This design was run with a modified .lib file in place of the original IHP SG13G2 PDK's. Gate delays, capacitances and power were changed (see the excerpt below), so these are not the results of the original IHP SG13G2. The PDK's .lef, .gds and wire RC files are unchanged.

File: src/rtl/perf_report_pkg.sv
// Shared types and frame layout for the performance-counter telemetry transmitter.
package perf_report_pkg;

    typedef enum logic [1:0] {IDLE, DIV, SEND} state_t;

    localparam int FRAME_LEN = 11;
    localparam int OFS_SYNC  = 0;
    localparam int OFS_TOTAL = 1;
    localparam int OFS_REC   = 5;
    localparam int OFS_PCT   = 9;
    localparam int OFS_CSUM  = 10;
    localparam int PCT_MAX   = 100;
    localparam int NUM_W     = 39;

    // Byte at a given frame offset; counters are sent big-endian, checksum covers bytes 1..9.
    function automatic logic [7:0] frame_byte(input logic [3:0] ofs, input logic [7:0] sync,
                                              input logic [31:0] total, input logic [31:0] rec,
                                              input logic [7:0] pct);
        int o;
        logic [7:0] csum;
        o = int'(ofs);
        csum = pct;
        for (int i = 0; i < 4; i++) csum = csum ^ total[8*i +: 8] ^ rec[8*i +: 8];
        if (o == OFS_SYNC)                  return sync;
        if (o >= OFS_TOTAL && o < OFS_REC)  return total[8*(OFS_REC-1-o) +: 8];
        if (o >= OFS_REC && o < OFS_PCT)    return rec[8*(OFS_PCT-1-o) +: 8];
        if (o == OFS_PCT)                   return pct;
        if (o == OFS_CSUM)                  return csum;
        return 8'h00;
    endfunction

endpackage

File: src/rtl/seq_divider.sv
// Unsigned restoring divider, one quotient bit per cycle, NUM_W cycles per division.
module seq_divider #(
    parameter int NUM_W = 39,
    parameter int DEN_W = 32
) (
    input  logic             clk,
    input  logic             reset,
    input  logic             start,
    input  logic [NUM_W-1:0] numerator,
    input  logic [DEN_W-1:0] divisor,
    output logic             busy,
    output logic             done,
    output logic [NUM_W-1:0] quotient,
    output logic [DEN_W-1:0] remainder
);
    localparam int CW = $clog2(NUM_W + 1);

    logic [CW-1:0]  cnt;
    logic [DEN_W-1:0] den;
    logic [DEN_W:0] trial;
    logic [DEN_W:0] diff;

    assign trial = {remainder, quotient[NUM_W-1]};
    assign diff  = trial - {1'b0, den};
    assign busy  = cnt != '0;
    // done marks the final iteration; quotient/remainder are final from the next cycle
    assign done  = cnt == CW'(1);

    always_ff @(posedge clk or posedge reset) begin
        if (reset) begin
            cnt       <= '0;
            den       <= '0;
            quotient  <= '0;
            remainder <= '0;
        end else if (start) begin
            cnt       <= CW'(NUM_W);
            den       <= divisor;
            quotient  <= numerator;
            remainder <= '0;
        end else if (busy) begin
            cnt <= cnt - CW'(1);
            if (!diff[DEN_W]) begin
                remainder <= diff[DEN_W-1:0];
                quotient  <= {quotient[NUM_W-2:0], 1'b1};
            end else begin
                remainder <= trial[DEN_W-1:0];
                quotient  <= {quotient[NUM_W-2:0], 1'b0};
            end
        end
    end
endmodule

File: src/rtl/perf_report_tx.sv
// Snapshots the performance counters, computes recovery overhead % and streams an 11-byte frame.
module perf_report_tx
    import perf_report_pkg::*;
#(
    parameter int          REPORT_INTERVAL = 0,
    parameter logic [7:0]  SYNC_BYTE       = 8'hA5
) (
    input  logic        clk,
    input  logic        reset,
    input  logic [31:0] total_cycle_count,
    input  logic [31:0] recovery_cycle_count,
    input  logic        report_req,
    output logic [7:0]  tx_data,
    output logic        tx_valid,
    input  logic        tx_ready,
    output logic        busy,
    output logic [15:0] frames_sent
);
    state_t      state;
    logic        pending;
    logic        pct_load;
    logic [3:0]  idx;
    logic [31:0] snap_total;
    logic [31:0] snap_rec;
    logic [7:0]  pct;
    logic        tick;
    logic        trigger;
    logic        div_start;
    logic        div_busy;
    logic        div_done;
    logic [NUM_W-1:0] quotient;
    logic [31:0] remainder;
    logic        div_unused;

    if (REPORT_INTERVAL != 0) begin : g_ivl
        logic [31:0] ivl_cnt;
        assign tick = ivl_cnt == 32'(REPORT_INTERVAL - 1);
        always_ff @(posedge clk or posedge reset) begin
            if (reset) ivl_cnt <= '0;
            else       ivl_cnt <= tick ? '0 : ivl_cnt + 32'd1;
        end
    end else begin : g_no_ivl
        assign tick = 1'b0;
    end

    assign trigger    = report_req | tick | pending;
    assign div_start  = (state == IDLE) && trigger && (total_cycle_count != '0);
    assign div_unused = ^{remainder, div_busy};

    seq_divider #(.NUM_W(NUM_W), .DEN_W(32)) u_div (
        .clk       (clk),
        .reset     (reset),
        .start     (div_start),
        .numerator (NUM_W'(recovery_cycle_count) * NUM_W'(PCT_MAX)),
        .divisor   (total_cycle_count),
        .busy      (div_busy),
        .done      (div_done),
        .quotient  (quotient),
        .remainder (remainder)
    );

    always_ff @(posedge clk or posedge reset) begin
        if (reset) begin
            state       <= IDLE;
            pending     <= 1'b0;
            pct_load    <= 1'b0;
            idx         <= '0;
            snap_total  <= '0;
            snap_rec    <= '0;
            pct         <= '0;
            tx_data     <= '0;
            tx_valid    <= 1'b0;
            busy        <= 1'b0;
            frames_sent <= '0;
        end else begin
            case (state)
                IDLE: if (trigger) begin
                    snap_total <= total_cycle_count;
                    snap_rec   <= recovery_cycle_count;
                    pending    <= 1'b0;
                    busy       <= 1'b1;
                    if (total_cycle_count == '0) begin
                        pct      <= '0;
                        state    <= SEND;
                        tx_valid <= 1'b1;
                        tx_data  <= SYNC_BYTE;
                        idx      <= '0;
                    end else begin
                        state <= DIV;
                    end
                end
                DIV: begin
                    if (report_req | tick) pending <= 1'b1;
                    if (div_done) begin
                        state    <= SEND;
                        tx_valid <= 1'b1;
                        tx_data  <= SYNC_BYTE;
                        idx      <= '0;
                        pct_load <= 1'b1;
                    end
                end
                SEND: begin
                    if (report_req | tick) pending <= 1'b1;
                    // quotient settles one cycle after the last divide step; pct is needed only at byte 9
                    if (pct_load) begin
                        pct      <= (quotient > NUM_W'(PCT_MAX)) ? 8'(PCT_MAX) : quotient[7:0];
                        pct_load <= 1'b0;
                    end
                    if (tx_ready) begin
                        if (idx == 4'(FRAME_LEN - 1)) begin
                            state       <= IDLE;
                            busy        <= 1'b0;
                            tx_valid    <= 1'b0;
                            tx_data     <= '0;
                            frames_sent <= frames_sent + 16'd1;
                        end else begin
                            idx     <= idx + 4'd1;
                            tx_data <= frame_byte(idx + 4'd1, SYNC_BYTE, snap_total, snap_rec, pct);
                        end
                    end
                end
                default: state <= IDLE;
            endcase
        end
    end
endmodule

File: config.mk
export PLATFORM = ihp-sg13g2
export DESIGN_NAME = perf_report_tx
export DESIGN_NICKNAME = d
export VERILOG_FILES = /design/src/rtl/perf_report_pkg.sv /design/src/rtl/seq_divider.sv /design/src/rtl/perf_report_tx.sv
export SDC_FILE = /design/constraint.sdc
export NUM_CORES = 1
export LEC_CHECK = 0
export BUFFER_PORTS_ARGS = -buffer_cell sg13g2_buf_2
export CORE_AREA = 24 24 339 264
export CTS_CLUSTER_SIZE = 5
export DETAILED_ROUTE_END_ITERATION = 10
export DIE_AREA = 0 0 363 288
export HOLD_SLACK_MARGIN = 0.05
export LIB_FILES = /design/modified/sg13g2_stdcell_typ_1p20V_25C.lib
export MAX_ROUTING_LAYER = Metal4
export PLACE_DENSITY = 0.62
export SLEW_MARGIN = 20
export SYNTH_ARGS = -nofsm -noshare
export SYNTH_HDL_FRONTEND = slang
export SYNTH_SLANG_ARGS = --single-unit
File: constraint.sdc
create_clock -name clk -period 4.7 [get_ports clk]
set_clock_uncertainty 0.05 [all_clocks]
set_input_delay 0 -clock clk [delete_from_list [all_inputs] [get_ports clk]]
set_output_delay 0 -clock clk [all_outputs]
set_load 0.01 [all_outputs]
File: ihp-sg13g2_excerpts/config.mk
# From ihp-sg13g2/config.mk (excerpt)
# The design's config.mk overrides what is set with ?=.
export DONT_USE_CELLS += \
sg13g2_lgcp_1 \
sg13g2_sighold \
sg13g2_slgcp_1 \
sg13g2_dfrbp_2
export IO_PLACER_V ?= Metal2
export IO_PLACER_H ?= Metal3
export MIN_ROUTING_LAYER    ?= Metal2
export MAX_ROUTING_LAYER    ?= Metal5
File: ihp-sg13g2_excerpts/tech.lef
# From ihp-sg13g2/lef/sg13g2_tech.lef (excerpt)
LAYER Metal1
  TYPE ROUTING ;
  DIRECTION HORIZONTAL ;
  PITCH 0.42 ;
  WIDTH 0.16 ;
END Metal1
LAYER Metal2
  TYPE ROUTING ;
  DIRECTION VERTICAL ;
  PITCH 0.48 ;
  WIDTH 0.20 ;
END Metal2
LAYER Metal3
  TYPE ROUTING ;
  DIRECTION HORIZONTAL ;
  PITCH 0.42 ;
  WIDTH 0.20 ;
END Metal3
LAYER Metal4
  TYPE ROUTING ;
  DIRECTION VERTICAL ;
  PITCH 0.48 ;
  WIDTH 0.20 ;
END Metal4
LAYER Metal5
  TYPE ROUTING ;
  DIRECTION HORIZONTAL ;
  PITCH 0.42 ;
  WIDTH 0.20 ;
END Metal5
# From ihp-sg13g2/lef/sg13g2_stdcell.lef (excerpt)
SITE CoreSite
  CLASS CORE ;
  SIZE 0.48 BY 3.78 ;
END CoreSite
File: ihp-sg13g2_excerpts/setRC.tcl
# From ihp-sg13g2/setRC.tcl (excerpt)
# Resistance in kohm and capacitance in pF, per um of wire. Final timing uses extracted values instead.
set_layer_rc -layer Metal2 -resistance 2.53519E-03 -capacitance 1.69121E-04
set_layer_rc -layer Metal3 -resistance 1.54329E-03 -capacitance 1.82832E-04
set_layer_rc -layer Metal4 -resistance 6.31424E-04 -capacitance 1.66454E-04
set_layer_rc -layer Metal5 -resistance 6.84051E-04 -capacitance 8.57431E-05
set_wire_rc -signal -resistance 2.07259E-03 -capacitance 1.73072E-04
set_wire_rc -clock -resistance 2.48603E-03 -capacitance 1.44812E-04
File: ihp-sg13g2_excerpts/modified/cells.lib
/* modified .lib: these are not the original PDK's values */
/* Excerpt of the modified library that the flow read. Cells: for some kinds of gate, the type with
   the most total area after synthesis of the first run. It also covers part of the worst setup path
   after synthesis of the first run. Some of that path's arcs have their delay table, with only the
   index points near the path's slews and loads. Of an arc's conditions, only those that set its
   delay on the path are kept. Further tables are examples, with their first few index points only.
   Other cells, attributes and tables are omitted. */
/* /design/modified/sg13g2_stdcell_typ_1p20V_25C.lib (modified) */
library (sg13g2_stdcell_typ_1p20V_25C) {
  delay_model : table_lookup;
  capacitive_load_unit (1,pf);
  leakage_power_unit : "1pW";
  time_unit : "1ns";
  voltage_unit : "1V";
  input_threshold_pct_fall : 50;
  input_threshold_pct_rise : 50;
  nom_voltage : 1.2;
  output_threshold_pct_fall : 50;
  output_threshold_pct_rise : 50;
  slew_lower_threshold_pct_fall : 20;
  slew_lower_threshold_pct_rise : 20;
  slew_upper_threshold_pct_fall : 80;
  slew_upper_threshold_pct_rise : 80;
  power_lut_template (POWER_7x7ds1) {
    variable_1 : input_transition_time;
    variable_2 : total_output_net_capacitance;
  }
  lu_table_template (TIMING_DELAY_7x7ds1) {
    variable_1 : input_net_transition;
    variable_2 : total_output_net_capacitance;
  }
  power_lut_template (passive_POWER_7x1ds1) {
    variable_1 : input_transition_time;
  }
  cell (sg13g2_a21oi_1) {
    area : 9.072;
    cell_leakage_power : 198.045;
    pin (Y) {
      direction : "output";
      function : "!((A1*A2)+B1)";
    }
    pin (A1) {
      direction : "input";
      capacitance : 0.0030742;
      rise_capacitance : 0.00304564;
      fall_capacitance : 0.00310276;
    }
    pin (A2) {
      direction : "input";
      capacitance : 0.00311048;
      rise_capacitance : 0.00315774;
      fall_capacitance : 0.00306322;
    }
    pin (B1) {
      direction : "input";
      capacitance : 0.00293586;
      rise_capacitance : 0.00300778;
      fall_capacitance : 0.00286395;
    }
  }
  cell (sg13g2_a221oi_1) {
    area : 14.5152;
    pin (Y) {
      direction : "output";
      function : "!((A1*A2)+(B1*B2)+C1)";
      timing () {
        related_pin : "B1";
        timing_sense : negative_unate;
        timing_type : combinational;
        when : "(A1 * !A2 * B2 * !C1)";
        cell_rise (TIMING_DELAY_7x7ds1) {
          index_1 ("0.0186, 0.0966, 0.174, 0.3294");
          index_2 ("0.001, 0.0234, 0.039");
          values ( \
            "0.15556, 0.482858, 0.707073", \
            "0.199031, 0.531299, 0.756486", \
            "0.230785, 0.573625, 0.799378", \
            "0.276999, 0.655716, 0.886101" \
          );
        }
      }
    }
    pin (A1) {
      direction : "input";
      capacitance : 0.00302588;
      rise_capacitance : 0.00300008;
      fall_capacitance : 0.00305169;
    }
    pin (A2) {
      direction : "input";
      capacitance : 0.00306252;
      rise_capacitance : 0.00311178;
      fall_capacitance : 0.00301327;
    }
    pin (B1) {
      direction : "input";
      capacitance : 0.00298302;
      rise_capacitance : 0.00297453;
      fall_capacitance : 0.00299151;
    }
    pin (B2) {
      direction : "input";
      capacitance : 0.003081;
      rise_capacitance : 0.00314695;
      fall_capacitance : 0.00301506;
    }
    pin (C1) {
      direction : "input";
      capacitance : 0.00291302;
      rise_capacitance : 0.00299204;
      fall_capacitance : 0.002834;
    }
  }
  cell (sg13g2_and2_1) {
    area : 9.072;
    cell_leakage_power : 189.902;
    pin (X) {
      direction : "output";
      function : "(A*B)";
      timing () {
        related_pin : "A";
        timing_sense : positive_unate;
        timing_type : combinational;
        cell_rise (TIMING_DELAY_7x7ds1) {
          index_1 ("0.0186, 0.0966");
          index_2 ("0.001, 0.0234, 0.039");
          values ( \
            "0.0941424, 0.191816, 0.253875", \
            "0.139852, 0.238908, 0.300858" \
          );
        }
      }
    }
    pin (A) {
      direction : "input";
      capacitance : 0.00213575;
      rise_capacitance : 0.00213727;
      fall_capacitance : 0.00213422;
    }
    pin (B) {
      direction : "input";
      capacitance : 0.00213034;
      rise_capacitance : 0.00217518;
      fall_capacitance : 0.0020855;
    }
  }
  cell (sg13g2_buf_1) {
    area : 7.2576;
    cell_leakage_power : 167.682;
    pin (X) {
      direction : "output";
      function : "A";
    }
    pin (A) {
      direction : "input";
      capacitance : 0.00212759;
      rise_capacitance : 0.00215517;
      fall_capacitance : 0.00210001;
    }
  }
  cell (sg13g2_buf_4) {
    area : 14.5152;
    pin (X) {
      direction : "output";
      function : "A";
      timing () {
        related_pin : "A";
        timing_sense : positive_unate;
        timing_type : combinational;
        cell_rise (TIMING_DELAY_7x7ds1) {
          index_1 ("0.174, 0.3294");
          index_2 ("0.001, 0.0936");
          values ( \
            "0.206, 0.320934", \
            "0.269723, 0.392438" \
          );
        }
      }
    }
    pin (A) {
      direction : "input";
      capacitance : 0.00348002;
      rise_capacitance : 0.00362765;
      fall_capacitance : 0.0033324;
    }
  }
  cell (sg13g2_dfrbpq_1) {
    area : 48.9888;
    cell_leakage_power : 454.359;
    pin (Q) {
      direction : "output";
      function : "IQ";
      timing () {
        related_pin : "CLK";
        timing_sense : non_unate;
        timing_type : rising_edge;
        cell_rise (TIMING_DELAY_7x7ds1) {
          index_1 ("0.0186, 0.0966");
          index_2 ("0.001, 0.0234, 0.039");
          values ( \
            "0.264167, 0.37443, 0.447634", \
            "0.327662, 0.438896, 0.512296" \
          );
        }
      }
    }
    pin (CLK) {
      direction : "input";
      capacitance : 0.00232653;
      rise_capacitance : 0.00249425;
      fall_capacitance : 0.00213085;
      internal_power () {
        rise_power (passive_POWER_7x1ds1) {
          index_1 ("0.0186, 0.0966");
          values ( \
            "0.0118201, 0.0114067" \
          );
        }
      }
    }
    pin (D) {
      direction : "input";
      capacitance : 0.00119248;
      rise_capacitance : 0.00118401;
      fall_capacitance : 0.00120096;
    }
    pin (RESET_B) {
      direction : "input";
      capacitance : 0.00427279;
      rise_capacitance : 0.00428114;
      fall_capacitance : 0.00426584;
    }
    ff (IQ,IQN) {
      clear : "RESET_B'";
      clocked_on : "CLK";
      next_state : "D";
    }
  }
  cell (sg13g2_inv_1) {
    area : 5.4432;
    cell_leakage_power : 74.3438;
    pin (Y) {
      direction : "output";
      function : "!(A)";
      timing () {
        related_pin : "A";
        timing_sense : negative_unate;
        timing_type : combinational;
        cell_rise (TIMING_DELAY_7x7ds1) {
          index_1 ("0.0186, 0.0966");
          index_2 ("0.001, 0.0234, 0.039");
          values ( \
            "0.0226212, 0.0933866, 0.140951", \
            "0.0438167, 0.140117, 0.189576" \
          );
        }
      }
    }
    pin (A) {
      direction : "input";
      capacitance : 0.0026954;
      rise_capacitance : 0.00274405;
      fall_capacitance : 0.00264677;
    }
  }
  cell (sg13g2_mux2_1) {
    area : 18.144;
    cell_leakage_power : 357.192;
    pin (X) {
      direction : "output";
      function : "(!S*A0)+(S*A1)";
      timing () {
        related_pin : "A0";
        timing_sense : positive_unate;
        timing_type : combinational;
        cell_rise (TIMING_DELAY_7x7ds1) {
          index_1 ("0.0186, 0.0966");
          index_2 ("0.001, 0.0234");
          values ( \
            "0.128308, 0.243", \
            "0.185985, 0.301217" \
          );
        }
      }
    }
    pin (A0) {
      direction : "input";
      capacitance : 0.00272494;
      rise_capacitance : 0.00276655;
      fall_capacitance : 0.00268332;
    }
    pin (A1) {
      direction : "input";
      capacitance : 0.00282692;
      rise_capacitance : 0.00286836;
      fall_capacitance : 0.00278547;
    }
    pin (S) {
      direction : "input";
      capacitance : 0.0049493;
      rise_capacitance : 0.00499466;
      fall_capacitance : 0.00490395;
    }
  }
  cell (sg13g2_nand2_1) {
    area : 7.2576;
    cell_leakage_power : 119.431;
    pin (Y) {
      direction : "output";
      function : "!(A*B)";
    }
    pin (A) {
      direction : "input";
      capacitance : 0.00242418;
      rise_capacitance : 0.00245922;
      fall_capacitance : 0.00238914;
    }
    pin (B) {
      direction : "input";
      capacitance : 0.00250162;
      rise_capacitance : 0.00260067;
      fall_capacitance : 0.00240257;
    }
  }
  cell (sg13g2_nand2b_1) {
    area : 9.072;
    pin (Y) {
      direction : "output";
      function : "!(!A_N*B)";
      timing () {
        related_pin : "A_N";
        timing_sense : positive_unate;
        timing_type : combinational;
        cell_rise (TIMING_DELAY_7x7ds1) {
          index_1 ("0.0186, 0.0966, 0.174");
          index_2 ("0.001, 0.0234");
          values ( \
            "0.0791766, 0.178696", \
            "0.12987, 0.230257", \
            "0.161842, 0.263147" \
          );
        }
      }
    }
    pin (A_N) {
      direction : "input";
      capacitance : 0.00188343;
      rise_capacitance : 0.00190856;
      fall_capacitance : 0.0018583;
    }
    pin (B) {
      direction : "input";
      capacitance : 0.00254131;
      rise_capacitance : 0.00264072;
      fall_capacitance : 0.00244191;
    }
  }
  cell (sg13g2_nor2_1) {
    area : 7.2576;
    cell_leakage_power : 93.7036;
    pin (Y) {
      direction : "output";
      function : "!(A+B)";
    }
    pin (A) {
      direction : "input";
      capacitance : 0.00276702;
      rise_capacitance : 0.00274108;
      fall_capacitance : 0.00279295;
    }
    pin (B) {
      direction : "input";
      capacitance : 0.00265634;
      rise_capacitance : 0.00272342;
      fall_capacitance : 0.00258926;
    }
  }
  cell (sg13g2_nor2_2) {
    area : 10.8864;
    pin (Y) {
      direction : "output";
      function : "!(A+B)";
      timing () {
        related_pin : "A";
        timing_sense : negative_unate;
        timing_type : combinational;
        cell_fall (TIMING_DELAY_7x7ds1) {
          index_1 ("0.0186, 0.0966");
          index_2 ("0.001, 0.0234, 0.039");
          values ( \
            "0.0236448, 0.0508169, 0.0683908", \
            "0.0488899, 0.091966, 0.11369" \
          );
        }
      }
    }
    pin (A) {
      direction : "input";
      capacitance : 0.00528102;
      rise_capacitance : 0.00523942;
      fall_capacitance : 0.00532263;
    }
    pin (B) {
      direction : "input";
      capacitance : 0.00509993;
      rise_capacitance : 0.00523352;
      fall_capacitance : 0.00496633;
    }
  }
  cell (sg13g2_o21ai_1) {
    area : 9.072;
    cell_leakage_power : 107.644;
    pin (Y) {
      direction : "output";
      function : "!((A1+A2)*B1)";
      timing () {
        related_pin : "A1";
        timing_sense : negative_unate;
        timing_type : combinational;
        cell_rise (TIMING_DELAY_7x7ds1) {
          index_1 ("0.0186, 0.0966");
          index_2 ("0.001, 0.0234");
          values ( \
            "0.0634994, 0.212446", \
            "0.0905809, 0.24323" \
          );
        }
      }
      internal_power () {
        related_pin : "B1";
        rise_power (POWER_7x7ds1) {
          index_1 ("0.0186, 0.0966, 0.174");
          index_2 ("0.001, 0.0234, 0.039");
          values ( \
            "0.00200232, 0.00260952, 0.00260051", \
            "0.00182099, 0.00233046, 0.00237654", \
            "0.0019963, 0.00215943, 0.00232065" \
          );
        }
      }
    }
    pin (A1) {
      direction : "input";
      capacitance : 0.00259609;
      rise_capacitance : 0.00266742;
      fall_capacitance : 0.00252477;
    }
    pin (A2) {
      direction : "input";
      capacitance : 0.00257226;
      rise_capacitance : 0.00271621;
      fall_capacitance : 0.00242832;
    }
    pin (B1) {
      direction : "input";
      capacitance : 0.00247142;
      rise_capacitance : 0.00254071;
      fall_capacitance : 0.00240212;
    }
  }
  cell (sg13g2_or2_1) {
    area : 9.072;
    cell_leakage_power : 153.959;
    pin (X) {
      direction : "output";
      function : "(A+B)";
    }
    pin (A) {
      direction : "input";
      capacitance : 0.00214781;
      rise_capacitance : 0.00213959;
      fall_capacitance : 0.00215603;
    }
    pin (B) {
      direction : "input";
      capacitance : 0.00199849;
      rise_capacitance : 0.0020436;
      fall_capacitance : 0.00195338;
    }
  }
  cell (sg13g2_or4_1) {
    area : 14.5152;
    pin (X) {
      direction : "output";
      function : "(A+B+C+D)";
      timing () {
        related_pin : "A";
        timing_sense : positive_unate;
        timing_type : combinational;
        cell_rise (TIMING_DELAY_7x7ds1) {
          index_1 ("0.0966, 0.174, 0.3294");
          index_2 ("0.001, 0.0234");
          values ( \
            "0.171477, 0.279183", \
            "0.217618, 0.327239", \
            "0.286153, 0.399674" \
          );
        }
      }
    }
    pin (A) {
      direction : "input";
      capacitance : 0.00225143;
      rise_capacitance : 0.00226289;
      fall_capacitance : 0.00223997;
    }
    pin (B) {
      direction : "input";
      capacitance : 0.00217252;
      rise_capacitance : 0.00220306;
      fall_capacitance : 0.00214199;
    }
    pin (C) {
      direction : "input";
      capacitance : 0.00214402;
      rise_capacitance : 0.00218837;
      fall_capacitance : 0.00209968;
    }
    pin (D) {
      direction : "input";
      capacitance : 0.00207259;
      rise_capacitance : 0.00216332;
      fall_capacitance : 0.00198187;
    }
  }
  cell (sg13g2_xnor2_1) {
    area : 14.5152;
    cell_leakage_power : 159.709;
    pin (Y) {
      direction : "output";
      function : "!(A^B)";
      internal_power () {
        related_pin : "B";
        rise_power (POWER_7x7ds1) {
          index_1 ("0.0186, 0.0966, 0.174");
          index_2 ("0.001, 0.0234, 0.039");
          values ( \
            "0.00859103, 0.00855533, 0.00836042", \
            "0.00822687, 0.00839713, 0.00835575", \
            "0.00823289, 0.00841218, 0.0083528" \
          );
        }
      }
    }
    pin (A) {
      direction : "input";
      capacitance : 0.00399147;
      rise_capacitance : 0.00401504;
      fall_capacitance : 0.00396791;
    }
    pin (B) {
      direction : "input";
      capacitance : 0.0036127;
      rise_capacitance : 0.00362782;
      fall_capacitance : 0.00359758;
    }
  }
  cell (sg13g2_xor2_1) {
    area : 14.5152;
    pin (X) {
      direction : "output";
      function : "(A^B)";
      timing () {
        related_pin : "B";
        timing_sense : positive_unate;
        timing_type : combinational;
        when : "!A";
        cell_rise (TIMING_DELAY_7x7ds1) {
          index_1 ("0.0186, 0.0966, 0.174");
          index_2 ("0.001, 0.0234");
          values ( \
            "0.0950707, 0.258251", \
            "0.134844, 0.300782", \
            "0.161884, 0.327919" \
          );
        }
      }
    }
    pin (A) {
      direction : "input";
      capacitance : 0.00407914;
      rise_capacitance : 0.00412769;
      fall_capacitance : 0.00403058;
    }
    pin (B) {
      direction : "input";
      capacitance : 0.00364628;
      rise_capacitance : 0.00370391;
      fall_capacitance : 0.00358866;
    }
  }
}
The following results are with the modified .lib, not the original.
Use of the excerpt's cells after synthesis of the first run
Cells by type
  dfrbpq_1: number 214, area of all instances 10483.6 um^2
  xnor2_1: number 198, area of all instances 2874.0 um^2
  o21ai_1: number 214, area of all instances 1941.4 um^2
  mux2_1: number 87, area of all instances 1578.5 um^2
  nand2_1: number 173, area of all instances 1255.6 um^2
  a21oi_1: number 113, area of all instances 1025.1 um^2
  buf_1: number 141, area of all instances 1023.3 um^2
  nand2b_1: number 88, area of all instances 798.3 um^2
  nor2_1: number 109, area of all instances 791.1 um^2
  xor2_1: number 54, area of all instances 783.8 um^2
  inv_1: number 100, area of all instances 544.3 um^2
  a221oi_1: number 31, area of all instances 450.0 um^2
  buf_4: number 26, area of all instances 377.4 um^2
  and2_1: number 41, area of all instances 372.0 um^2
  or2_1: number 16, area of all instances 145.2 um^2
  or4_1: number 4, area of all instances 58.1 um^2
  nor2_2: number 1, area of all instances 10.9 um^2
  other types (20): number 382, area of all instances 4992.4 um^2
  all cells: number 1992, area of all instances 29504.9 um^2

Cell delays on the worst setup path before layout of the first run
No wires, ideal clock.
Launch
  path kind: flip-flop to flip-flop
  launch clock arrival: 0.0000 ns
Arcs
  dfrbpq_1: timing arc CLK to Q, transitions rise to rise, slew at the input 0.0000 ns, fanout 1, load capacitance 0.0082 pF, cell delay 0.2843 ns, arrival at the output 0.2843 ns
  buf_8: timing arc A to X, transitions rise to rise, slew at the input 0.0756 ns, fanout 5, load capacitance 0.0141 pF, cell delay 0.1286 ns, arrival at the output 0.4129 ns
  nand2b_1: timing arc A_N to Y, transitions rise to rise, slew at the input 0.0339 ns, fanout 2, load capacitance 0.0059 pF, cell delay 0.1108 ns, arrival at the output 0.5237 ns
  a21oi_1: timing arc A2 to Y, transitions rise to fall, slew at the input 0.0718 ns, fanout 2, load capacitance 0.0054 pF, cell delay 0.1353 ns, arrival at the output 0.6590 ns
  o21ai_1: timing arc A1 to Y, transitions fall to rise, slew at the input 0.0921 ns, fanout 3, load capacitance 0.0074 pF, cell delay 0.1324 ns, arrival at the output 0.7914 ns
  nand4_1: timing arc C to Y, transitions rise to fall, slew at the input 0.1071 ns, fanout 2, load capacitance 0.0052 pF, cell delay 0.2149 ns, arrival at the output 1.0063 ns
  a21o_1: timing arc A1 to X, transitions fall to fall, slew at the input 0.1675 ns, fanout 1, load capacitance 0.0033 pF, cell delay 0.2399 ns, arrival at the output 1.2462 ns
  buf_4: timing arc A to X, transitions fall to fall, slew at the input 0.0496 ns, fanout 3, load capacitance 0.0112 pF, cell delay 0.1224 ns, arrival at the output 1.3686 ns
  a21oi_2: timing arc A1 to Y, transitions fall to rise, slew at the input 0.0360 ns, fanout 4, load capacitance 0.0112 pF, cell delay 0.1287 ns, arrival at the output 1.4973 ns
  or4_1: timing arc A to X, transitions rise to rise, slew at the input 0.1407 ns, fanout 1, load capacitance 0.0025 pF, cell delay 0.2050 ns, arrival at the output 1.7023 ns
  buf_2: timing arc A to X, transitions rise to rise, slew at the input 0.0430 ns, fanout 4, load capacitance 0.0113 pF, cell delay 0.1212 ns, arrival at the output 1.8235 ns
  a22oi_1: timing arc A1 to Y, transitions rise to fall, slew at the input 0.0519 ns, fanout 2, load capacitance 0.0037 pF, cell delay 0.1140 ns, arrival at the output 1.9375 ns
  nand3b_1: timing arc A_N to Y, transitions fall to fall, slew at the input 0.0922 ns, fanout 2, load capacitance 0.0054 pF, cell delay 0.2021 ns, arrival at the output 2.1396 ns
  a221oi_1: timing arc B1 to Y, transitions fall to rise, slew at the input 0.1148 ns, fanout 1, load capacitance 0.0036 pF, cell delay 0.2458 ns, arrival at the output 2.3853 ns
  buf_4: timing arc A to X, transitions rise to rise, slew at the input 0.1899 ns, fanout 10, load capacitance 0.0351 pF, cell delay 0.2551 ns, arrival at the output 2.6404 ns
  nor2_2: timing arc A to Y, transitions rise to fall, slew at the input 0.0841 ns, fanout 4, load capacitance 0.0142 pF, cell delay 0.0687 ns, arrival at the output 2.7092 ns
  buf_8: timing arc A to X, transitions fall to fall, slew at the input 0.0457 ns, fanout 10, load capacitance 0.0241 pF, cell delay 0.1220 ns, arrival at the output 2.8311 ns
  nand2_1: timing arc A to Y, transitions fall to rise, slew at the input 0.0370 ns, fanout 1, load capacitance 0.0037 pF, cell delay 0.0548 ns, arrival at the output 2.8859 ns
  xor2_1: timing arc B to X, transitions rise to rise, slew at the input 0.0540 ns, fanout 1, load capacitance 0.0032 pF, cell delay 0.1289 ns, arrival at the output 3.0148 ns
  a21oi_1: timing arc A2 to Y, transitions rise to fall, slew at the input 0.0762 ns, fanout 1, load capacitance 0.0012 pF, cell delay 0.1074 ns, arrival at the output 3.1222 ns
End of the path
  arrival time: 3.1222 ns
  data required time: 4.4051 ns
  path slack: 1.2828 ns

The following results are with the modified .lib, not the original.
==> impl_metrics.csv, run 1 <==
group,metric,value,unit
status,status,"finished clean",
cells_and_area,syn2layout_area_growth,9.10,%
route,drtIter0Drc,775,
timing,setup_violations,0,
floorplanning,tapCellCount,0,
global_routing,grtUsagemetal4,0.0000398,
timing,fin_setup_tns,0,ns
floorplanning,num_io_pins,94,
clock_tree,cts_tree,"built",
power_and_ir_drop,p_per_area,346,nW/um^2
floorplanning,die_x,363,um
hold_path,whs_path_depth,4,
place,dp_hpwl,46800,um
timing,slew_violations,0,
yosys,ys_warn_count,1,
timing,fin_crit_sh,0.929,
setup_path,cp_data_required_time,4.83,ns
hold_path,hold_end,"snap_rec[11]",
route,routed_via_density,6.45,
clock_tree,path_clk_slew,0.03,ns
timing,hold_slack,0.111,ns
route,wirelength,59300,um
cells_and_area,final-seq-area,10500,sq um
global_routing,grt.busiest_layer,"Metal2",
route,dr.pass1.iters,5,
timing,worst_slew_pin_slew,0.625,ns
route,antenna_left,0,
yosys,ys_ff_latch,214,
timing,fin_crit,4.37,ns
floorplanning,start_util,0.400,
yosys,synth-main-ff-cell,"dfrbpq_1",
global_routing,overflow,0,
clock_tree,cts-root-buf,"buf_16",
hold_path,hold_class,"input pin to flip-flop",
clock_tree,insertion_delay,0.41,ns
yosys,synthCells,1992,
floorplanning,rows,62,
timing,drv_fanout,0,
setup_path,r2r_setup_slack,0.33,ns
clock_tree,cts.sinks,214,
cells_and_area,nets,2176,
floorplanning,dieArea,105000,sq um
setup_path,r2r_start,"u_div.quotient[38]",
timing,final_hold_viol_count,0,
setup_path,cp.arrival,4.50,ns
cells_and_area,diodes,0,
place,io_buffers,93,
global_routing,use_metal3,0.131,
setup_path,startpoint,"u_div.quotient[38]",
global_routing,metal2_usage,0.156,
cells_and_area,fillCellCount,4429,
hold_path,min-delay-start,"recovery_cycle_count[11]",
setup_path,startpoint_type,"flip-flop",
yosys,seq_area_frac_synth,0.355,
floorplanning,core,73800,sq um
route,drc,0,
place,gp_congestion,0.610,
cells_and_area,drive_gt1_frac,0.0805,
flow_run,max_cap_violations,0,
setup_path,reg2reg_depth,15,
setup_path,r2r-end,"u_div.remainder[11]",
timing,fmax,229,MHz
setup_path,critical_path.max_fanout,8,
yosys,ys_types,37,
global_routing,globalRouteTotalUtil,0.0984,
yosys,synth.avg_cell_area,14.8,sq um
timing,rsz0062_at_grt,"no",
timing,maxSlewHeadroom,0.751,
setup_path,worstSetupPathType,"flip-flop to flip-flop",
route,wl_per_cell,28.1,um
clock_tree,max-clock-path-buffers,3,
setup_path,critPathCaptureType,"flip-flop",
clock_tree,htreeDepth,3,
floorplanning,die_height,288,um
route,via_count,13600,
global_routing,grt_pass1_vias,13900,
yosys,synthesis.area,29500,sq um
power_and_ir_drop,peakVddDrop,0.0120,V
clock_tree,cts-buffers-inserted,52,
global_routing,antenna_found_initial,0,
global_routing,grt_start_max_net_pins,9,
cells_and_area,multi_input_area,15900,sq um
global_routing,grt_pass1_wl,91300,um
yosys,syn_nets,2060,
power_and_ir_drop,p_leak,3.09,uW
## worst max path at each step
stage | endpoint | cells after the start
floorplan | busy | 1
CTS | u_div.quotient[38] | 17
global placement | u_div.remainder[12] | 15
global route | u_div.remainder[10] | 15
detailed placement | u_div.quotient[38] | 16
finish | u_div.remainder[11] | 15
## layout by cell type (no fill, tap or decap), drive strengths merged
cell and count:
dfrbpq 214, nor4 22, xnor2 198, buf 320
mux4 16, and3 9, a21oi 118, nand4 11
o21ai 214, and4 8, mux2 87, inv 100
nand3 26, nand2b 94, xor2 54, dlygate4sd3 39
nor2 110, nand2 175, a22oi 71, a21o 24
nor3 48, or4 4, nand3b 13, a221oi 31
and2 41, or2 16, nor2b 42, or3 7
## stage by stage
step                      worst slack [ns]  cells  total power [uW]  utilization  cell area, sq um
final                                0.334   2112             11100        0.436             32200
after floorplan                      0.559   1992              7590            -             29500
after CTS                            0.323   2110             11100        0.436             32200
after global placement               0.534   2013              8150        0.392             28900
after global routing                0.0764   2112             11700        0.436             32200
after detailed placement             0.417   2013              8220        0.392             28900
## power breakdown
group	internal, uW	switching, uW
Combinational	2110	1800
Clock	2230	639
Sequential	3880	488
Total	8220	2920
## kinds of logic after synthesis
logic type | synth area share
mux | 0.0742
xor+xnor | 0.124
buf+inv | 0.107
compound gates | 0.155
simple gates | 0.184
flops | 0.355
## registers in the layout, indices dropped and copies added, names as in the netlist
name / flops
u_div.quotient: 39
snap_rec: 32
snap_total: 32
u_div.den: 32
u_div.remainder: 32
frames_sent: 16
tx_data: 8
pct: 7
u_div.cnt: 6
idx: 4
state: 2
busy: 1
pct_load: 1
pending: 1
tx_valid: 1
## what timing repair did
action / 4_1_cts / 5_1_grt
resized for setup: 0 / 0
hold endpoints to repair: 79 / 0
setup endpoints to repair: 0 / 1
setup buffers: 0 / 2
hold buffers: 39 / 0
## synth_stat cells, types with 54 or more instances
master    count  area [sq um]
a21oi_1     113          1030
a22oi_1      71           770
buf_1       141          1020
dfrbpq_1    214         10500
inv_1       100           544
mux2_1       87          1580
nand2_1     173          1260
nand2b_1     88           798
nor2_1      109           791
o21ai_1     214          1940
xnor2_1     198          2870
xor2_1       54           784
## per-layer routing
layer   vias to the layer above  wire (um)
Metal1                     7075          -
Metal2                     6295      28500
Metal3                      244      29600
Metal4                        0       1270
Metal5                        -          0
## worst max-delay path, cell delays in order, from the launching register on
cell and delay [ns]:
dfrbpq_1 0.38, nand2b_1 0.19, a21oi_1 0.16, o21ai_1 0.23, nand4_1 0.32, a21o_1 0.32, a21oi_2 0.25, or4_1 0.32
a22oi_1 0.17, nand3b_1 0.24, a221oi_1 0.34, buf_1 0.36, buf_1 0.41, nor3_1 0.13, xnor2_1 0.15, a21oi_1 0.13
## cell type report
| type | instances | share of cell area |
|---|---|---|
| Sequential cell | 214 | 0.326 |
| Multi-Input combinational cell | 1439 | 0.493 |
| Clock buffer | 58 | 0.0806 |
| Timing Repair Buffer | 301 | 0.0842 |
| Inverter | 100 | 0.0169 |
(Power assumes the default switching activity.)
==> inputs of run 2 (changes only) <==
--- a/config.mk
+++ b/config.mk
@@ -7,6 +7,7 @@
 export LEC_CHECK = 0
 export BUFFER_PORTS_ARGS = -buffer_cell sg13g2_buf_2
 export CORE_AREA = 24 24 339 264
+export CTS_CLUSTER_DIAMETER = 200
 export CTS_CLUSTER_SIZE = 5
 export DETAILED_ROUTE_END_ITERATION = 10
 export DIE_AREA = 0 0 363 288
==> constraint.sdc (replaced) <==
create_clock -name clk -period 4.3 [get_ports clk]
set_clock_uncertainty 0.05 [all_clocks]
set_input_delay 0.86 -clock clk [delete_from_list [all_inputs] [get_ports clk]]
set_output_delay 0.86 -clock clk [all_outputs]
set_load 0.01 [all_outputs]
The following results are with the modified .lib, not the original.
==> impl_metrics.csv, run 2 (same netlist as run 1, synthesis figures left out) <==
group,metric,value,unit
setup_path,critPathCaptureType,"flip-flop",
cells_and_area,mostFrequentLayoutCells,"305 x buf_1, 214 x o21ai_1, 213 x dfrbpq_1",
global_routing,antenna_found_initial,0,
place,io_buffers,93,
floorplanning,die_height,288,um
setup_path,cp.arrival,4.22,ns
clock_tree,cts.sinks,214,
route,dr.pass1.iters,5,
cells_and_area,fillCellCount,4378,
timing,final_hold_viol_count,0,
timing,rsz0062_at_grt,"yes",
cells_and_area,stdcell_count,2251,
timing,fmax,243,MHz
cells_and_area,largest_reg_flops,39,
floorplanning,start_util,0.400,
timing,drv_fanout,0,
timing,worst_slew_pin_slew,0.584,ns
timing,slew_violations,0,
power_and_ir_drop,p_leak,3.03,uW
floorplanning,tapCellCount,0,
clock_tree,path_clk_slew,0.03,ns
global_routing,globalRouteTotalUtil,0.102,
timing,maxSlewHeadroom,0.767,
route,antenna_left,0,
floorplanning,core,73800,sq um
power_and_ir_drop,peakVddDrop,0.0294,V
global_routing,grt_pass1_wl,95800,um
route,routed_via_density,6.31,
route,via_count,14200,
cells_and_area,diodes,0,
power_and_ir_drop,finalPower,12400,uW
clock_tree,insertion_delay,0.41,ns
power_and_ir_drop,p_per_area,372,nW/um^2
cells_and_area,final_common_cell,"buf_1",
global_routing,grt_pass1_vias,14600,
timing,setup_violations,0,
route,wirelength,61400,um
cells_and_area,syn2layout_area_growth,13.1,%
clock_tree,cts_tree,"built",
floorplanning,rows,62,
floorplanning,die_x,363,um
clock_tree,max-clock-path-buffers,3,
timing,fin_crit,4.12,ns
timing,fin_crit_sh,0.958,
global_routing,grt_start_max_net_pins,9,
clock_tree,htreeDepth,3,
global_routing,overflow,0,
floorplanning,num_io_pins,94,
route,wl_per_cell,27.3,um
status,status,"finished clean",
route,drtIter0Drc,681,
flow_run,max_cap_violations,0,
floorplanning,dieArea,105000,sq um
clock_tree,cts-root-buf,"buf_16",
setup_path,startpoint_type,"flip-flop",
setup_path,cp_data_required_time,4.40,ns
clock_tree,cts-buffers-inserted,52,
cells_and_area,regMostFlops,"u_div.quotient",
place,place_inst,2172,
route,drc,0,
cells_and_area,nets,2315,
setup_path,worstSetupPathType,"flip-flop to flip-flop",
setup_path,critical_path.max_fanout,7,
hold_path,hold_class,"flip-flop to flip-flop",
cells_and_area,drive_gt1_frac,0.0986,
place,dp_hpwl,48600,um
place,gp_congestion,0.608,
[run 2: cell types whose count changed in the layout (fill, tap and decap cells not counted), sizes merged]
cell         before  now
buf             320  498
dlygate4sd3      39    0
[run 2: report_power, final]
part	total [uW]	internal (uW)	switching, uW
clock network	3140	2430	700
logic	4520	2450	2060
registers	4760	4240	517
total	12400	9130	3280
[run 2: routing by layer]
| layer | vias up | GRT usage | routed length [um] | share of wire |
|---|---|---|---|---|
| Metal2 | 6545 | 0.167 | 29900 | 0.49 |
| Metal3 | 292 | 0.132 | 29700 | 0.48 |
| Metal1 | 7369 | - | - | - |
| Metal5 | - | - | 0 | 0 |
| Metal4 | 0 | 0.00123 | 1790 | 0.029 |
[run 2: layout make-up]
cell class | count | area (sq um) | share of cell area
clock buffers | 58 | 2590 | 0.0777
inverters | 100 | 550 | 0.0165
multi-input cells | 1439 | 15900 | 0.476
flip-flops and latches | 214 | 10500 | 0.314
repair buffers | 440 | 3860 | 0.115
[run 2: critical path, stage by stage, from the launching register on]
cell,delay [ns]
dfrbpq_1,0.37
nand2b_1,0.17
o21ai_1,0.10
a21oi_2,0.20
nand4_1,0.23
buf_2,0.21
a21o_1,0.29
a21oi_2,0.18
or4_1,0.25
a22oi_1,0.18
nand3b_1,0.28
a221oi_1,0.32
buf_2,0.22
buf_4,0.20
buf_2,0.22
nor3_1,0.08
xnor2_1,0.13
a21oi_1,0.19
[run 2: what timing repair did]
item,CTS,global route
endpoints found under the setup margin,0,34
setup buffers,0,21
hold buffers,0,0
resized for setup,0,53
[run 2: metrics by stage]
stage	util	hold WS [ns]	TNS, ns	worst slack, ns	instance area (sq um)
after global placement	0.410	0.385	-0.671	-0.179	30300
final	0.452	0.409	0	0.179	33400
after global routing	0.452	0.432	-0.255	-0.118	33400
after detailed placement	0.410	0.398	-0.809	-0.185	30300
after CTS	0.445	0.420	0	0.0771	32900
after floorplan	-	0.375	0	0.0696	29500
[run 2: final timing paths]
check	slack, ns	cells past startpoint	startpoint	endpoint
max	0.18	17	u_div.remainder[2]	u_div.remainder[18]
min	0.41	2	tx_data[6]	tx_data[6]
max reg2reg	0.18	17	u_div.remainder[2]	u_div.remainder[18]
min reg2reg	0.41	2	tx_data[6]	tx_data[6]
max in group asynchronous	2.12	6	reset	snap_rec[17]
min in group asynchronous	1.07	3	reset	u_div.remainder[29]
==> inputs of run 3 (changes only) <==
--- a/config.mk
+++ b/config.mk
@@ -14,7 +14,6 @@
 export HOLD_SLACK_MARGIN = 0.05
 export LIB_FILES = /design/modified/sg13g2_stdcell_typ_1p20V_25C.lib
 export MAX_ROUTING_LAYER = Metal4
-export PLACE_DENSITY = 0.62
 export SLEW_MARGIN = 20
 export SYNTH_ARGS = -nofsm -noshare
 export SYNTH_HDL_FRONTEND = slang
The following results are with the modified .lib, not the original.
==> impl_metrics.csv, run 3 (same netlist as run 1, synthesis figures left out) <==
group,metric,value,unit
flow_run,max_cap_violations,0,
cells_and_area,regMostFlops,"u_div.quotient",
timing,worst_slew_pin_slew,0.550,ns
setup_path,r2r_start,"u_div.quotient[38]",
global_routing,grt_pass1_wl,95100,um
timing,setup_violations,0,
route,antenna_left,0,
hold_path,hold_end,"tx_data[3]",
cells_and_area,final_common_cell,"buf_1",
place,gp_congestion,0.607,
setup_path,cp_data_required_time,4.45,ns
floorplanning,start_util,0.400,
floorplanning,tapCellCount,0,
clock_tree,cts.sinks,214,
timing,fmax,242,MHz
timing,fin_crit,4.13,ns
place,place_inst,2182,
floorplanning,dieArea,105000,sq um
floorplanning,die_height,288,um
setup_path,r2r_setup_slack,0.33,ns
clock_tree,insertion_delay,0.41,ns
setup_path,reg2reg_depth,16,
clock_tree,max-clock-path-buffers,3,
setup_path,worstSetupPathType,"input pin to flip-flop",
clock_tree,cts-root-buf,"buf_16",
clock_tree,htreeDepth,3,
route,via_count,14300,
floorplanning,core,73800,sq um
clock_tree,cts_tree,"built",
cells_and_area,stdcell_count,2260,
floorplanning,die_x,363,um
route,drc,0,
global_routing,antenna_found_initial,0,
cells_and_area,largest_reg_flops,39,
hold_path,whs_path_depth,2,
timing,slew_violations,0,
route,drtIter0Drc,725,
floorplanning,num_io_pins,94,
global_routing,grt_start_max_net_pins,9,
power_and_ir_drop,p_leak,3.02,uW
timing,final_hold_viol_count,0,
setup_path,cpMostUsedCell,"a221oi_1",
route,wirelength,60400,um
setup_path,cp.arrival,4.28,ns
clock_tree,path_clk_slew,0.03,ns
power_and_ir_drop,p_per_area,372,nW/um^2
setup_path,worst_path_largest_cell_delay,0.38,ns
status,status,"finished clean",
timing,fin_crit_sh,0.961,
cells_and_area,fillCellCount,4380,
timing,fin_setup_tns,0,ns
setup_path,cp_top_family,"compound AO/OA/AOI/OAI gates",
floorplanning,rows,62,
setup_path,path_buf_inv,4,
global_routing,globalRouteTotalUtil,0.101,
cells_and_area,nets,2324,
setup_path,startpoint_type,"input pin",
route,dr.pass1.iters,4,
clock_tree,cts-buffers-inserted,52,
hold_path,hold_class,"flip-flop to flip-flop",
place,dp_hpwl,48000,um
cells_and_area,drive_gt1_frac,0.0956,
hold_path,min-delay-start,"tx_data[3]",
setup_path,critical_path.max_fanout,4,
cells_and_area,diodes,0,
power_and_ir_drop,peakVddDrop,0.0110,V
cells_and_area,syn2layout_area_growth,12.7,%
timing,maxSlewHeadroom,0.781,
setup_path,crit_chain,"buf_2 -> nand2b_2 -> o21ai_1 -> a22oi_1 -> nand3b_1 -> a221oi_1 -> a21o_1 -> a21oi_2 -> and2_1 -> a221oi_1 -> a221oi_1 -> buf_2 -> o21ai_1 -> buf_1 -> nand2b_1 -> buf_1 -> and4_1 -> nor3_1",
cells_and_area,mostFrequentLayoutCells,"314 x buf_1, 214 x o21ai_1, 214 x dfrbpq_1",
global_routing,overflow,0,
setup_path,r2r-end,"u_div.remainder[18]",
route,routed_via_density,6.32,
timing,drv_fanout,0,
place,io_buffers,93,
setup_path,critPathCaptureType,"flip-flop",
setup_path,slowest_stage,"a221oi_1",
global_routing,grt_pass1_vias,14700,
route,wl_per_cell,26.7,um
run 3: power breakdown:
group | switching, uW | internal (uW) | total (uW)
Clock | 707 | 2430 | 3140
Sequential | 529 | 4240 | 4770
Combinational | 2010 | 2440 | 4460
Total | 3250 | 9120 | 12400
run 3: per-stage QoR:
| step | total power [uW] | hold WS, ns | util | area, sq um | setup slack [ns] |
|---|---|---|---|---|---|
| 2_1_floorplan | 8280 | 0.375 | - | 29500 | 0.0696 |
| 3_3_place_gp | 9010 | 0.384 | 0.412 | 30400 | -0.172 |
| 3_5_place_dp | 9140 | 0.398 | 0.412 | 30400 | -0.287 |
| 4_1_cts | 12300 | 0.415 | 0.447 | 33000 | 0.0386 |
| 5_1_grt | 13000 | 0.435 | 0.451 | 33300 | -0.0285 |
| 6_report | 12400 | 0.406 | 0.451 | 33300 | 0.169 |
run 3: worst max-delay path by stage:
stage	from	endpoint	slack, ns	depth (start not counted)
finish	recovery_cycle_count[7]	u_div.quotient[35]	0.17	18
global route	recovery_cycle_count[1]	u_div.quotient[35]	-0.03	20
CTS	u_div.quotient[38]	u_div.remainder[18]	0.04	15
detailed placement	recovery_cycle_count[8]	u_div.quotient[35]	-0.29	18
global placement	recovery_cycle_count[8]	u_div.quotient[35]	-0.17	18
floorplan	recovery_cycle_count[19]	u_div.quotient[38]	0.07	20
run 3: area by class of cell:
class	instances	area, sq um	share of cell area
Sequential cell	214	10500	0.315
Multi-Input combinational cell	1439	15900	0.477
Clock buffer	58	2590	0.0780
Inverter	100	546	0.0164
Timing Repair Buffer	449	3760	0.113
run 3: repair_timing:
item	4_1_cts	5_1_grt
hold endpoints to repair	0	0
resized for setup	0	18
setup buffers	0	20
setup endpoints to repair	0	35
hold buffers	0	0
run 3: tightest hold or removal path, delay by kind of cell (launching register included):
family             cells  cell delay, ns
and+or+nand+nor        1            0.06
AOI/OAI and AO/OA      1            0.04
DFF                    1            0.30
run 3: metal layers:
metal / routed length [um] / vias to the layer above / GRT usage
Metal1: - / 7382 / -
Metal2: 30100 / 6610 / 0.168
Metal3: 28900 / 291 / 0.128
Metal4: 1390 / 0 / 0.000716
Metal5: 0 / - / -
